### src/rtl/regfile_param_clr_if.sv
`default_nettype none
// ============================================================================
// Module   : regfile_param_clr_if
// Brief    : Read/write/clear bus of the decode-stage register file.
// Revision : 1.0 - initial release
// ============================================================================
interface regfile_param_clr_if #(
  parameter int DATA_W = 32,
  parameter int ADDR_W = 5
);
  logic                  clr;
  logic                  busy;
  logic [ADDR_W-1:0]     ra1;
  logic [ADDR_W-1:0]     ra2;
  logic                  re;
  logic [DATA_W-1:0]     rd1;
  logic [DATA_W-1:0]     rd2;
  logic [ADDR_W-1:0]     wa;
  logic [DATA_W-1:0]     wd;
  logic                  we;
  logic [DATA_W/8-1:0]   wbe;

  modport master (
    output clr, ra1, ra2, re, wa, wd, we, wbe,
    input  busy, rd1, rd2
  );

  modport slave (
    input  clr, ra1, ra2, re, wa, wd, we, wbe,
    output busy, rd1, rd2
  );
endinterface
`default_nettype wire

### src/rtl/regfile_param_clr.sv
`default_nettype none
// ============================================================================
// Module   : regfile_param_clr
// Brief    : 2R/1W register file, byte enables, r0 = 0, optional bypass,
//            sequential clear engine after reset or on clr.
// Revision : 1.0 - initial release
// ============================================================================
module regfile_param_clr #(
  parameter int DATA_W = 32,
  parameter int ADDR_W = 5,
  parameter bit BYPASS = 1'b1
) (
  input  logic                 clk,
  input  logic                 rst_n,
  regfile_param_clr_if.slave   bus
);

  localparam int               NREG     = 1 << ADDR_W;
  localparam int               NBYTE    = DATA_W / 8;
  localparam logic [ADDR_W-1:0] PTR_LAST = '1;

  typedef enum logic [0:0] {
    S_IDLE  = 1'b0,
    S_CLEAR = 1'b1
  } state_e;

  state_e              state_q, state_d;
  logic [ADDR_W-1:0]   ptr_q, ptr_d;
  logic [DATA_W-1:0]   rf_q [NREG];

  logic                w_busy;
  logic                w_wr_en;
  logic [DATA_W-1:0]   w_wr_word;
  logic                w_fwd1, w_fwd2;

  function automatic logic [DATA_W-1:0] byte_merge(
    input logic [DATA_W-1:0] new_w,
    input logic [DATA_W-1:0] old_w,
    input logic [NBYTE-1:0]  be
  );
    logic [DATA_W-1:0] res;
    res = old_w;
    for (int i = 0; i < NBYTE; i++) begin
      if (be[i]) res[8*i +: 8] = new_w[8*i +: 8];
    end
    return res;
  endfunction

  always_ff @(posedge clk) begin
    if (!rst_n) begin
      state_q <= S_CLEAR;
      ptr_q   <= '0;
    end else begin
      state_q <= state_d;
      ptr_q   <= ptr_d;
    end
  end

  // A clr during the sweep only rewinds the pointer; the sweep itself continues.
  always_comb begin
    state_d = state_q;
    ptr_d   = ptr_q;
    case (state_q)
      S_CLEAR: begin
        if (bus.clr) begin
          ptr_d = '0;
        end else begin
          ptr_d = ptr_q + 1'b1;
          if (ptr_q == PTR_LAST) state_d = S_IDLE;
        end
      end
      default: begin
        if (bus.clr) begin
          state_d = S_CLEAR;
          ptr_d   = '0;
        end
      end
    endcase
  end

  assign w_busy    = (state_q == S_CLEAR);
  assign w_wr_en   = !w_busy && !bus.clr && bus.we && (bus.wa != '0);
  assign w_wr_word = byte_merge(bus.wd, rf_q[bus.wa], bus.wbe);

  // Storage has no reset: the sweep defines every entry before it is readable.
  always_ff @(posedge clk) begin
    if (rst_n) begin
      if (w_busy) begin
        rf_q[ptr_q] <= '0;
      end else if (w_wr_en) begin
        rf_q[bus.wa] <= w_wr_word;
      end
    end
  end

  generate
    if (BYPASS) begin : g_bypass
      assign w_fwd1 = bus.we && (bus.wa == bus.ra1);
      assign w_fwd2 = bus.we && (bus.wa == bus.ra2);
    end else begin : g_no_bypass
      assign w_fwd1 = 1'b0;
      assign w_fwd2 = 1'b0;
    end
  endgenerate

  always_comb begin
    bus.rd1 = '0;
    bus.rd2 = '0;
    if (bus.re && !w_busy) begin
      if (bus.ra1 != '0) bus.rd1 = w_fwd1 ? w_wr_word : rf_q[bus.ra1];
      if (bus.ra2 != '0) bus.rd2 = w_fwd2 ? w_wr_word : rf_q[bus.ra2];
    end
  end

  assign bus.busy = w_busy;

endmodule
`default_nettype wire

### src/flat_wrapper.sv
// flat-port wrapper written by rule: the top's interface ports become plain ports
module regfile_param_clr_flat 
#(
  parameter int DATA_W = 32,
  parameter int ADDR_W = 5,
  parameter bit BYPASS = 1'b1
)
  (clk, rst_n, bus_clr, bus_ra1, bus_ra2, bus_re, bus_wa, bus_wd, bus_we, bus_wbe, bus_busy, bus_rd1, bus_rd2);
  regfile_param_clr_if #(.DATA_W(DATA_W), .ADDR_W(ADDR_W)) bus_i ();
  input  logic clk;
  input  logic rst_n;
  input wire logic [$bits(bus_i.clr)-1:0] bus_clr;
  input wire logic [$bits(bus_i.ra1)-1:0] bus_ra1;
  input wire logic [$bits(bus_i.ra2)-1:0] bus_ra2;
  input wire logic [$bits(bus_i.re)-1:0] bus_re;
  input wire logic [$bits(bus_i.wa)-1:0] bus_wa;
  input wire logic [$bits(bus_i.wd)-1:0] bus_wd;
  input wire logic [$bits(bus_i.we)-1:0] bus_we;
  input wire logic [$bits(bus_i.wbe)-1:0] bus_wbe;
  output wire logic [$bits(bus_i.busy)-1:0] bus_busy;
  output wire logic [$bits(bus_i.rd1)-1:0] bus_rd1;
  output wire logic [$bits(bus_i.rd2)-1:0] bus_rd2;
  assign bus_i.clr = bus_clr;
  assign bus_i.ra1 = bus_ra1;
  assign bus_i.ra2 = bus_ra2;
  assign bus_i.re = bus_re;
  assign bus_i.wa = bus_wa;
  assign bus_i.wd = bus_wd;
  assign bus_i.we = bus_we;
  assign bus_i.wbe = bus_wbe;
  assign bus_busy = bus_i.busy;
  assign bus_rd1 = bus_i.rd1;
  assign bus_rd2 = bus_i.rd2;
  regfile_param_clr #(.DATA_W(DATA_W), .ADDR_W(ADDR_W), .BYPASS(BYPASS)) u_core (.clk(clk), .rst_n(rst_n), .bus(bus_i));
endmodule
### config.mk
export PLATFORM = ihp-sg13g2
export DESIGN_NAME = regfile_param_clr_flat
export DESIGN_NICKNAME = d
export VERILOG_FILES = /design/src/rtl/regfile_param_clr_if.sv /design/src/rtl/regfile_param_clr.sv /design/src/flat_wrapper.sv
export SDC_FILE = /design/constraint.sdc
export NUM_CORES = 2
export LEC_CHECK = 0
export BUFFER_PORTS_ARGS = -buffer_cell sg13g2_buf_2
export CORE_MARGIN = 20
export CORE_UTILIZATION = 51
export DETAILED_ROUTE_END_ITERATION = 8
export PLACE_DENSITY = 0.68
export SYNTH_ARGS = -nofsm -noshare
export SYNTH_HDL_FRONTEND = slang
export SYNTH_SLANG_ARGS = --single-unit
### constraint.sdc
create_clock -name clk -period 2 [get_ports clk]
set_input_delay 0.2 -clock clk [delete_from_list [all_inputs] [get_ports clk]]
set_output_delay 0.2 -clock clk [all_outputs]
set_load 0.1 [all_outputs]
### ihp-sg13g2_excerpts/config.mk
# From ihp-sg13g2/config.mk (excerpt)
# A value set with ?= is a default, which the design's own settings replace.
export DONT_USE_CELLS += \
sg13g2_lgcp_1 \
sg13g2_sighold \
sg13g2_slgcp_1 \
sg13g2_dfrbp_2
export MIN_ROUTING_LAYER    ?= Metal2
export MAX_ROUTING_LAYER    ?= Metal5
### ihp-sg13g2_excerpts/tech.lef
# From ihp-sg13g2/lef/sg13g2_tech.lef (excerpt)
LAYER Metal2
  TYPE ROUTING ;
  DIRECTION VERTICAL ;
  PITCH 0.48 ;
  WIDTH 0.20 ;
END Metal2
LAYER Metal3
  TYPE ROUTING ;
  DIRECTION HORIZONTAL ;
  PITCH 0.42 ;
  WIDTH 0.20 ;
END Metal3
LAYER Metal4
  TYPE ROUTING ;
  DIRECTION VERTICAL ;
  PITCH 0.48 ;
  WIDTH 0.20 ;
END Metal4
LAYER Metal5
  TYPE ROUTING ;
  DIRECTION HORIZONTAL ;
  PITCH 0.42 ;
  WIDTH 0.20 ;
END Metal5
# From ihp-sg13g2/lef/sg13g2_stdcell.lef (excerpt)
SITE CoreSite
  CLASS CORE ;
  SIZE 0.48 BY 3.78 ;
END CoreSite
### ihp-sg13g2_excerpts/setRC.tcl
# From ihp-sg13g2/setRC.tcl (excerpt)
# kohm/um and pF/um, for estimates until the routed wires are extracted.
set_layer_rc -layer Metal2 -resistance 2.53519E-03 -capacitance 1.69121E-04
set_layer_rc -layer Metal3 -resistance 1.54329E-03 -capacitance 1.82832E-04
set_layer_rc -layer Metal4 -resistance 6.31424E-04 -capacitance 1.66454E-04
set_layer_rc -layer Metal5 -resistance 6.84051E-04 -capacitance 8.57431E-05
set_wire_rc -signal -resistance 2.07259E-03 -capacitance 1.73072E-04
set_wire_rc -clock -resistance 2.48603E-03 -capacitance 1.44812E-04
### ihp-sg13g2_excerpts/cells.lib
/* An excerpt, not the whole library; the values are those that the flow read. Cells: for some kinds
   of gate, the type with the most total area after synthesis. Some cells of the worst setup path
   after layout are included. Some of that path's arcs have their delay table, with only the index
   points near the path's slews and loads. Where several tables fit an arc's edges, the slowest sets
   its delay; tables that set no delay on this path are left out. Further tables are examples, with
   their first few index points only. Everything else is left out. */
/* ihp-sg13g2/lib/sg13g2_stdcell_typ_1p20V_25C.lib */
library (sg13g2_stdcell_typ_1p20V_25C) {
  delay_model : table_lookup;
  capacitive_load_unit (1,pf);
  leakage_power_unit : "1pW";
  time_unit : "1ns";
  voltage_unit : "1V";
  nom_temperature : 25;
  nom_voltage : 1.2;
  operating_conditions (sg13g2_stdcell_typ_1p20V_25C) {
    process : 1;
    temperature : 25;
    voltage : 1.2;
  }
  lu_table_template (TIMING_DELAY_7x7ds1) {
    variable_1 : input_net_transition;
    variable_2 : total_output_net_capacitance;
  }
  power_lut_template (passive_POWER_7x1ds1) {
    variable_1 : input_transition_time;
  }
  cell (sg13g2_a221oi_1) {
    area : 14.5152;
    pin (Y) {
      direction : "output";
      function : "!((A1*A2)+(B1*B2)+C1)";
      max_capacitance : 0.3;
      timing () {
        related_pin : "B1";
        timing_sense : negative_unate;
        timing_type : combinational;
        when : "(A1 * !A2 * B2 * !C1)";
        cell_fall (TIMING_DELAY_7x7ds1) {
          index_1 ("0.0186, 0.0966");
          index_2 ("0.001, 0.0234");
          values ( \
            "0.0456987, 0.140543", \
            "0.0772352, 0.182867" \
          );
        }
      }
    }
    pin (A1) {
      direction : "input";
      capacitance : 0.00296655;
    }
    pin (A2) {
      direction : "input";
      capacitance : 0.00300247;
    }
    pin (B1) {
      direction : "input";
      capacitance : 0.00292453;
    }
    pin (B2) {
      direction : "input";
      capacitance : 0.00302059;
    }
    pin (C1) {
      direction : "input";
      capacitance : 0.0028559;
    }
  }
  cell (sg13g2_buf_2) {
    area : 9.072;
    pin (X) {
      direction : "output";
      function : "A";
      max_capacitance : 0.6;
      timing () {
        related_pin : "A";
        timing_sense : positive_unate;
        timing_type : combinational;
        cell_rise (TIMING_DELAY_7x7ds1) {
          index_1 ("0.0186, 0.0966");
          index_2 ("0.001, 0.0468");
          values ( \
            "0.0560683, 0.126202", \
            "0.0935084, 0.164723" \
          );
        }
      }
    }
    pin (A) {
      direction : "input";
      capacitance : 0.00261926;
    }
  }
  cell (sg13g2_buf_4) {
    area : 14.5152;
    pin (X) {
      direction : "output";
      function : "A";
      max_capacitance : 1.2;
      timing () {
        related_pin : "A";
        timing_sense : positive_unate;
        timing_type : combinational;
        cell_rise (TIMING_DELAY_7x7ds1) {
          index_1 ("0.0186, 0.0966, 0.174, 0.3294");
          index_2 ("0.001, 0.0936, 0.156, 0.2592");
          values ( \
            "0.0708627, 0.146472, 0.190494, 0.262318", \
            "0.112562, 0.189354, 0.233147, 0.305124", \
            "0.142069, 0.221334, 0.264958, 0.336668", \
            "0.186016, 0.270647, 0.313167, 0.384914" \
          );
        }
      }
    }
    pin (A) {
      direction : "input";
      capacitance : 0.00370215;
    }
  }
  cell (sg13g2_dfrbpq_1) {
    area : 48.9888;
    cell_leakage_power : 510.516;
    pin (Q) {
      direction : "output";
      function : "IQ";
      max_capacitance : 0.3;
    }
    pin (CLK) {
      direction : "input";
      capacitance : 0.00276968;
      internal_power () {
        rise_power (passive_POWER_7x1ds1) {
          index_1 ("0.0186, 0.0966");
          values ( \
            "0.0110468, 0.0106605" \
          );
        }
      }
    }
    pin (D) {
      direction : "input";
      capacitance : 0.00141962;
    }
    pin (RESET_B) {
      direction : "input";
      capacitance : 0.00508666;
    }
    ff (IQ,IQN) {
      clear : "RESET_B'";
      clocked_on : "CLK";
      next_state : "D";
    }
  }
  cell (sg13g2_mux4_1) {
    area : 38.1024;
    cell_leakage_power : 464.975;
    pin (X) {
      direction : "output";
      function : "(A0*(!S0*!S1))+(A1*(S0*!S1))+(A2*(!S0*S1))+(A3*(S0*S1))";
      max_capacitance : 0.3;
      timing () {
        related_pin : "S0";
        timing_sense : negative_unate;
        timing_type : combinational;
        when : "(A2 * !A3 * S1)";
        cell_fall (TIMING_DELAY_7x7ds1) {
          index_1 ("0.0186, 0.0966, 0.174");
          index_2 ("0.001, 0.0234");
          values ( \
            "0.194835, 0.275779", \
            "0.234428, 0.315231", \
            "0.259685, 0.3404" \
          );
        }
      }
    }
    pin (A0) {
      direction : "input";
      capacitance : 0.0027824;
    }
    pin (A1) {
      direction : "input";
      capacitance : 0.00275974;
    }
    pin (A2) {
      direction : "input";
      capacitance : 0.00278105;
    }
    pin (A3) {
      direction : "input";
      capacitance : 0.00284281;
    }
    pin (S0) {
      direction : "input";
      capacitance : 0.00824878;
    }
    pin (S1) {
      direction : "input";
      capacitance : 0.00501805;
    }
  }
  cell (sg13g2_nand2b_1) {
    area : 9.072;
    cell_leakage_power : 128.618;
    pin (Y) {
      direction : "output";
      function : "!(!A_N*B)";
      max_capacitance : 0.3;
    }
    pin (A_N) {
      direction : "input";
      capacitance : 0.00224218;
    }
    pin (B) {
      direction : "input";
      capacitance : 0.00302537;
    }
  }
  cell (sg13g2_nor2_1) {
    area : 7.2576;
    pin (Y) {
      direction : "output";
      function : "!(A+B)";
      max_capacitance : 0.3;
      timing () {
        related_pin : "B";
        timing_sense : negative_unate;
        timing_type : combinational;
        cell_rise (TIMING_DELAY_7x7ds1) {
          index_1 ("0.0186, 0.0966");
          index_2 ("0.001, 0.0234, 0.039");
          values ( \
            "0.0354437, 0.167884, 0.257977", \
            "0.0583183, 0.203188, 0.293381" \
          );
        }
      }
    }
    pin (A) {
      direction : "input";
      capacitance : 0.00304068;
    }
    pin (B) {
      direction : "input";
      capacitance : 0.00291906;
    }
  }
  cell (sg13g2_nor4_2) {
    area : 21.7728;
    pin (Y) {
      direction : "output";
      function : "!(A+B+C+D)";
      max_capacitance : 0.6;
      timing () {
        related_pin : "D";
        timing_sense : negative_unate;
        timing_type : combinational;
        cell_rise (TIMING_DELAY_7x7ds1) {
          index_1 ("0.0966, 0.174, 0.3294");
          index_2 ("0.001, 0.0468, 0.078");
          values ( \
            "0.0865372, 0.365531, 0.550956", \
            "0.10441, 0.392836, 0.578081", \
            "0.129409, 0.45039, 0.636735" \
          );
        }
      }
    }
    pin (A) {
      direction : "input";
      capacitance : 0.00575888;
    }
    pin (B) {
      direction : "input";
      capacitance : 0.00571716;
    }
    pin (C) {
      direction : "input";
      capacitance : 0.00567206;
    }
    pin (D) {
      direction : "input";
      capacitance : 0.00553397;
    }
  }
  cell (sg13g2_o21ai_1) {
    area : 9.072;
    cell_leakage_power : 126.64;
    pin (Y) {
      direction : "output";
      function : "!((A1+A2)*B1)";
      max_capacitance : 0.3;
      timing () {
        related_pin : "A1";
        timing_sense : negative_unate;
        timing_type : combinational;
        cell_fall (TIMING_DELAY_7x7ds1) {
          index_1 ("0.3294, 0.6408, 1.263");
          index_2 ("0.0234, 0.039, 0.0648");
          values ( \
            "0.254549, 0.329951, 0.444608", \
            "0.328458, 0.419869, 0.550991", \
            "0.433131, 0.552685, 0.716619" \
          );
        }
      }
    }
    pin (A1) {
      direction : "input";
      capacitance : 0.00337155;
    }
    pin (A2) {
      direction : "input";
      capacitance : 0.0033406;
    }
    pin (B1) {
      direction : "input";
      capacitance : 0.00320963;
    }
  }
}
; Word-level counts from Yosys, hierarchy flattened
; Memory sizes are Yosys's and may differ from the RTL's.
; Index checks and enable logic that the tools add are counted.
[totals]
reg_bits = 6
ramBits = 1024
n_memories = 1
output_inout_bits = 65
[mem_list]
columns = memory, depth, width, rd, rd_clocked_by_memory_dff, write_ports, line
row1 = u_core.rf_q, 32, 32, 3, 0, 1, regfile_param_clr.sv:29  ; logic [DATA_W-1:0] rf_q [NREG];
[op_classes]
n_eq_ne = 3
mux = 27
n_reduce_logical = 13
n_addsub = 1
[ops]
columns = op, n
row1 = 32-bit two-way mux, 7
row2 = 8-bit two-way mux, 4
row3 = 32-bit OR reduction, 1
row4 = 5-bit two-way mux, 4
row5 = 5-bit nonzero test, 3
row6 = 1-bit two-way mux, 12
row7 = 5-bit == test, 2
row8 = 1-bit logical AND, 6
row9 = 5-bit by 1-bit adder with 5-bit output (second input constant), 1
row10 = 5-bit == test (second input constant), 1
row11 = 1-bit zero test, 2
row12 = 2-bit nonzero test, 1

; Longest topological paths before layout
[depth]
word_depth = 10
ltp_mapped = 13
depth_no_buf = 6

; Worst setup path before layout
; Ideal clock, no wire load.
[synth_timing]
path_kind = input port to output port
from = input bus_wa[0]
to = output bus_rd2[7]
cell_stages = 11
path_buffers = 5
required_time_ns = 1.800
arrival_ns = 2.167
slack_ns = -0.367
cell_sequence = buf_8 buf_16 buf_4 mux2_1 mux4_1 nand2b_1 nand4_1 or2_1 buf_4 buf_4 a221oi_1
[synth_between]
elab_chain_cells = 5
[synth_lines]
columns = element, line
row1 = from (decl), flat_wrapper.sv:16  ; input wire logic [$bits(bus_i.wa)-1:0] bus_wa;
row2 = memory read 32 x 32 bit / 5-bit == test (equally long branches), n/a
row3 = 8-bit two-way mux / 1-bit logical AND (equally long branches), "regfile_param_clr.sv:44, regfile_param_clr.sv:99"
row4 = 32-bit two-way mux * (2 in series), regfile_param_clr.sv:111  ; if (bus.ra2 != '0) bus.rd2 = w_fwd2 ? w_wr_word : rf_q[bus.ra2];
row5 = 32-bit two-way mux *, regfile_param_clr.sv:109  ; if (bus.re && !w_busy) begin
row6 = to (decl), flat_wrapper.sv:22  ; output wire logic [$bits(bus_i.rd2)-1:0] bus_rd2;
; Every way passes the cells marked *; elsewhere a longest branch is shown, timed or not.

; Final worst setup path
[layout_timing]
from = input bus_ra2[0]
to = output bus_rd2[19]
[layout_between]
elab_chain_cells = 5
[layout_lines]
columns = element, line
row1 = from (decl), flat_wrapper.sv:14  ; input wire logic [$bits(bus_i.ra2)-1:0] bus_ra2;
row2 = "parallel branches: the longest is 3 deep, another holds memory read 32 x 32 bit", n/a
row3 = 32-bit two-way mux *, regfile_param_clr.sv:111
row4 = 32-bit two-way mux *, regfile_param_clr.sv:109
; Every way passes the cells marked *.

; Cells and area after synthesis, for the excerpt's cell types
[synth_cells_by_type]
columns = lib_cell, n, total_area_um2
row1 = dfrbpq_1, 1030, 50458.5
row2 = mux4_1, 630, 24004.5
row3 = o21ai_1, 1116, 10124.4
row4 = nand2b_1, 488, 4427.1
row5 = buf_4, 270, 3919.1
row6 = a221oi_1, 150, 2177.3
row7 = buf_2, 209, 1896.0
row8 = nor2_1, 176, 1277.3
row9 = nor4_2, 3, 65.3
row10 = other types (30), 2123, 27029.4
row11 = total, 6195, 125378.9

; Slew, load and delay along the final worst setup path
; Extracted parasitics: loads include the wires, and delays are computed at the effective capacitance, not at the whole load.
[layout_launch]
path_kind = input port to output port
port_arrival_ns = 0.2000
[layout_arcs]
columns = lib_cell, arc, edge_in_out, wire_delay_in_ns, in_slew_ns, fanout, output_load_pF, cell_delay_ns, t_out_ns
row1 = buf_4, A -> X, rise -> rise, 0.0000, 0.0001, 4, 0.1187, 0.1492, 0.3492
row2 = buf_4, A -> X, rise -> rise, 0.0098, 0.1312, 6, 0.0482, 0.1648, 0.5239
row3 = buf_2, A -> X, rise -> rise, 0.0014, 0.0656, 5, 0.0366, 0.1334, 0.6587
row4 = buf_4, A -> X, rise -> rise, 0.0007, 0.0841, 5, 0.0482, 0.1445, 0.8039
row5 = mux4_1, S0 -> X, rise -> fall, 0.0006, 0.0640, 1, 0.0057, 0.2348, 1.0394
row6 = nor2_1, B -> Y, fall -> rise, 0.0001, 0.0453, 1, 0.0042, 0.0628, 1.1022
row7 = a221oi_1, B1 -> Y, rise -> fall, 0.0000, 0.0795, 1, 0.0097, 0.1102, 1.2125
row8 = nor4_2, D -> Y, fall -> rise, 0.0001, 0.1024, 1, 0.0363, 0.3030, 1.5156
row9 = o21ai_1, A1 -> Y, rise -> fall, 0.0017, 0.3520, 1, 0.0436, 0.3555, 1.8728
row10 = buf_4, A -> X, fall -> fall, 0.0029, 0.2928, 1, 0.0176, 0.1640, 2.0397
row11 = buf_16, A -> X, fall -> fall, 0.0001, 0.0394, 1, 0.1031, 0.0905, 2.1303
[layout_path_end]
arrival_ns = 2.1319
required_time_ns = 1.8000
slack_ns = -0.3319

==> impl_summary.log <==
INFO  metric status = finished, violations left
INFO  metric violated_checks = fanout limit, setup timing
INFO  metric timing.hold.ws = 0.193 ns
INFO  metric firstDrtPassIters = 5
INFO  metric critical-path-top-delay-family = buffers and inverters
INFO  metric worst_skew_pair.late_latency = 0.44 ns
INFO  metric timing.hold.worst.class = primary input to flop
INFO  metric worstHoldStart = bus_wd[16]
INFO  metric leakagePower = 6650 nW
INFO  metric slew_headroom = 81.3%
INFO  metric hold_viol = 0
INFO  metric total_switching_power = 0.00950 W
INFO  metric preCtsSetupSlack = -0.654 ns
INFO  metric grt_max_degree = 17
INFO  metric area_delta_synth_final = 28.2%
INFO  metric drv_fanout = 1
INFO  metric p_sw_share = 17.8%
INFO  metric post-route-min-period = 2.33 ns
INFO  metric wl_per_cell = 47.7 µm
INFO  metric fin_setup_tns = -5.67 ns
INFO  metric top_reg_cell_synth = sg13g2_dfrbpq_1
INFO  metric placed_cell_count = 8136
INFO  metric critical_path.startpoint = bus_ra2[0]
INFO  metric finish.net_count = 8643
INFO  metric startpoint_type = primary input
INFO  metric dp.final_hpwl = 311000 µm
INFO  metric origin_of_the_critical_flop_to_flop_path = u_core.bus.busy
INFO  metric worst_path_largest_cell_delay = 0.36 ns
INFO  metric timing.critical_path.to_type = output port
INFO  metric cts_buffers = 178
INFO  metric crit_path_top_delay_cell = sg13g2_o21ai_1
INFO  metric cp_num_buf_inv = 6
INFO  metric max_cap_violations = 0
INFO  metric tritoncts = done
INFO  metric finalClockSkew = 0.0173 ns
INFO  metric layout.cells.non_filler = 8587
INFO  metric ys_seq_elements = 1030
INFO  metric maximum_clock_frequency = 0.429 GHz
INFO  metric criticalPathCategory = primary input to output port
INFO  metric antenna_cells = 0
INFO  metric ant_nets = 0
INFO  metric multiInputGateArea = 63500 µm²
INFO  metric ff2ff_setup_slack = -0.01 ns
INFO  metric most-common-layout-cells = sg13g2_o21ai_1, sg13g2_tiehi, sg13g2_dfrbpq_1, sg13g2_buf_1, sg13g2_mux4_1
INFO  metric floorplan.tapcells = 0
INFO  metric crit_path_max_fanout = 6
INFO  metric via_count = 64200
INFO  metric htree_num_levels = 5
INFO  metric critical-path-top-cell-by-count = sg13g2_buf_4
INFO  metric grt_usage = 17.6%
INFO  metric syn_avg_cell_area = 20.2 µm²
INFO  metric seq_area_frac_synth = 40.2%
INFO  metric layout-drive-gt1-share = 20.9%
INFO  metric path_clk_slew = 0.03 ns
INFO  metric place.gp.congestion = 0.586
INFO  metric floorplan.die.height = 536 µm
INFO  metric layout_commonest_cell = sg13g2_o21ai_1
INFO  metric initial_util = 51.5%
INFO  metric crit_path_cell_trace = buf_4, buf_4, buf_2, buf_4, mux4_1, nor2_1, a221oi_1, nor4_2, o21ai_1, buf_4, buf_16
INFO  metric seq_power_share = 52.7%
INFO  metric register_area = 51000 µm²
INFO  metric antenna_found_initial = 0
INFO  metric vias_in_the_first_global_route = 60200
INFO  metric synth-warning-count = 1
INFO  metric cts_max_path_buffers = 4
INFO  metric unrepaired_setup_endpoints_after_global_routing = yes
INFO  metric wirelength = 410000 µm
INFO  metric via_per_inst = 7.48
INFO  metric tritoncts_num_sinks = 1030
INFO  metric max_slew_vio_count = 0
INFO  metric clkPwrFrac = 37.6%
INFO  metric synth.lib_cells_used.distinct = 39
INFO  metric worst_slack = -0.332 ns
INFO  metric num_io_pins = 121
INFO  metric synth_cells = 6195
INFO  metric drt_iter0_drc = 6656
INFO  metric comb_power_share = 9.7%
INFO  metric layout.filler_cells = 10700
INFO  metric row_count = 130
INFO  metric timing.critical_path.required = 1.80 ns
INFO  metric power_report.internal_total = 0.0437 W
INFO  metric die_area = 287000 µm²
INFO  metric die_outline_width = 536 µm
INFO  metric grt_first_pass_wirelength = 558000 µm
INFO  metric port_buffers = 120
INFO  metric tightest_slew = 0.469 ns
INFO  metric vdd.ir_drop.worst = 17200 µV
INFO  metric hold_buf_cts = 0
INFO  metric netlist_area = 125000 µm²
INFO  metric cts_root_buf = sg13g2_buf_16
INFO  metric power.density = 331 nW/µm²
INFO  metric setup_violating_endpoint_count_in_the_final_report = 57
INFO  metric drt_drc_violations_left = 0
INFO  metric core_footprint = 243000 µm²
INFO  metric final_min_period_over_clock_period = 117%
INFO  metric grt.overflow.total = 0
INFO  metric timing.critical_path.arrival = 2.13 ns
==> synth_stat cells, drive strengths merged, types with 57 or more instances <==
master | n | share of area [%]
a21oi | 109 | 0.79
nor3 | 58 | 0.44
dfrbpq | 1030 | 40
a221oi | 150 | 1.7
buf | 795 | 9.1
nand2b | 490 | 3.6
a22oi | 137 | 1.2
nand2 | 497 | 3.0
o21ai | 1116 | 8.1
nand3 | 57 | 0.41
nor2b | 80 | 0.58
and2 | 94 | 0.68
mux4 | 630 | 19
nor2 | 178 | 1.0
mux2 | 577 | 8.3
==> kinds of logic (layout without fill, tap and decap cells) <==
family	count (synthesis)	after routing	share of synthesized area, %
AO/OA/AOI/OAI	1552	1552	12.2
multiplexers	1207	1207	27.5
flip-flops	1030	1030	40.2
AND/OR/NAND/NOR	1555	1555	10.6
other	1	1030	0.00579
XOR/XNOR	15	15	0.174
buffers and inverters	835	2198	9.28
==> routing by layer <==
layer / up-vias / wire (µm) / track usage (%)
Metal5: - / 5210 / 0.532
Metal4: 292 / 47100 / 3.31
Metal3: 4931 / 183000 / 28.7
Metal2: 30900 / 175000 / 39.2
Metal1: 28100 / - / -
==> stage by stage <==
| stage | area (µm²) | power (W) | utilization [%] |
|---|---|---|---|
| after CTS | 160000 | 0.0528 | 65.6 |
| final | 161000 | 0.0532 | 66.0 |
| after global placement | 148000 | 0.0329 | 60.7 |
| after detailed placement | 148000 | 0.0330 | 60.7 |
| after floorplan | 134000 | 0.0316 | - |
| after global routing | 161000 | 0.0539 | 66.0 |
==> state kept, by name, indices dropped and copies added (netlist names) <==
| register | count |
|---|---|
| u_core.rf_q | 1024 |
| u_core.ptr_q | 5 |
| u_core.bus.busy | 1 |
==> area by class of cell <==
| type | count | share of cell area (%) |
|---|---|---|
| clock buffers | 179 | 5.05 |
| multi-input cells | 4329 | 39.5 |
| repair buffers | 1978 | 18.9 |
| flip-flops and latches | 1030 | 31.7 |
| inverters | 40 | 0.147 |
| tie cells | 1030 | 4.65 |
| clock inverters | 1 | 0.00451 |
==> worst paths after layout <==
kind,depth (start not counted),endpoint
setup / recovery,11,bus_rd2[19]
setup reg to reg,12,u_core.rf_q[18][17]
hold reg to reg,1,u_core.rf_q[0][17]
hold / removal,4,u_core.rf_q[31][16]
==> worst min-delay path, stage by stage <==
cell and delay, ns:
sg13g2_buf_2 0.09, sg13g2_nand2_1 0.12, sg13g2_and2_1 0.12, sg13g2_a221oi_1 0.06
==> power by group through the flow <==
| stage | Sequential, W | Combinational (W) | Clock, W |
|---|---|---|---|
| 4_1_cts | 0.0280 | 0.00496 | 0.0198 |
| 3_5_place_dp | 0.0282 | 0.00474 | 0 |
| 5_1_grt | 0.0280 | 0.00533 | 0.0206 |
| 6_report | 0.0281 | 0.00519 | 0.0200 |
| 2_1_floorplan | 0.0282 | 0.00343 | 0 |
| 3_3_place_gp | 0.0282 | 0.00470 | 0 |
==> repair_timing <==
action / in CTS / in global routing
endpoints found under the setup margin: 100 / 518
pin swaps: 141 / 112
gates resized for setup: 422 / 146
gates cloned: 0 / 0
setup buffers: 250 / 85
Power figures use the tool's default switching activity.
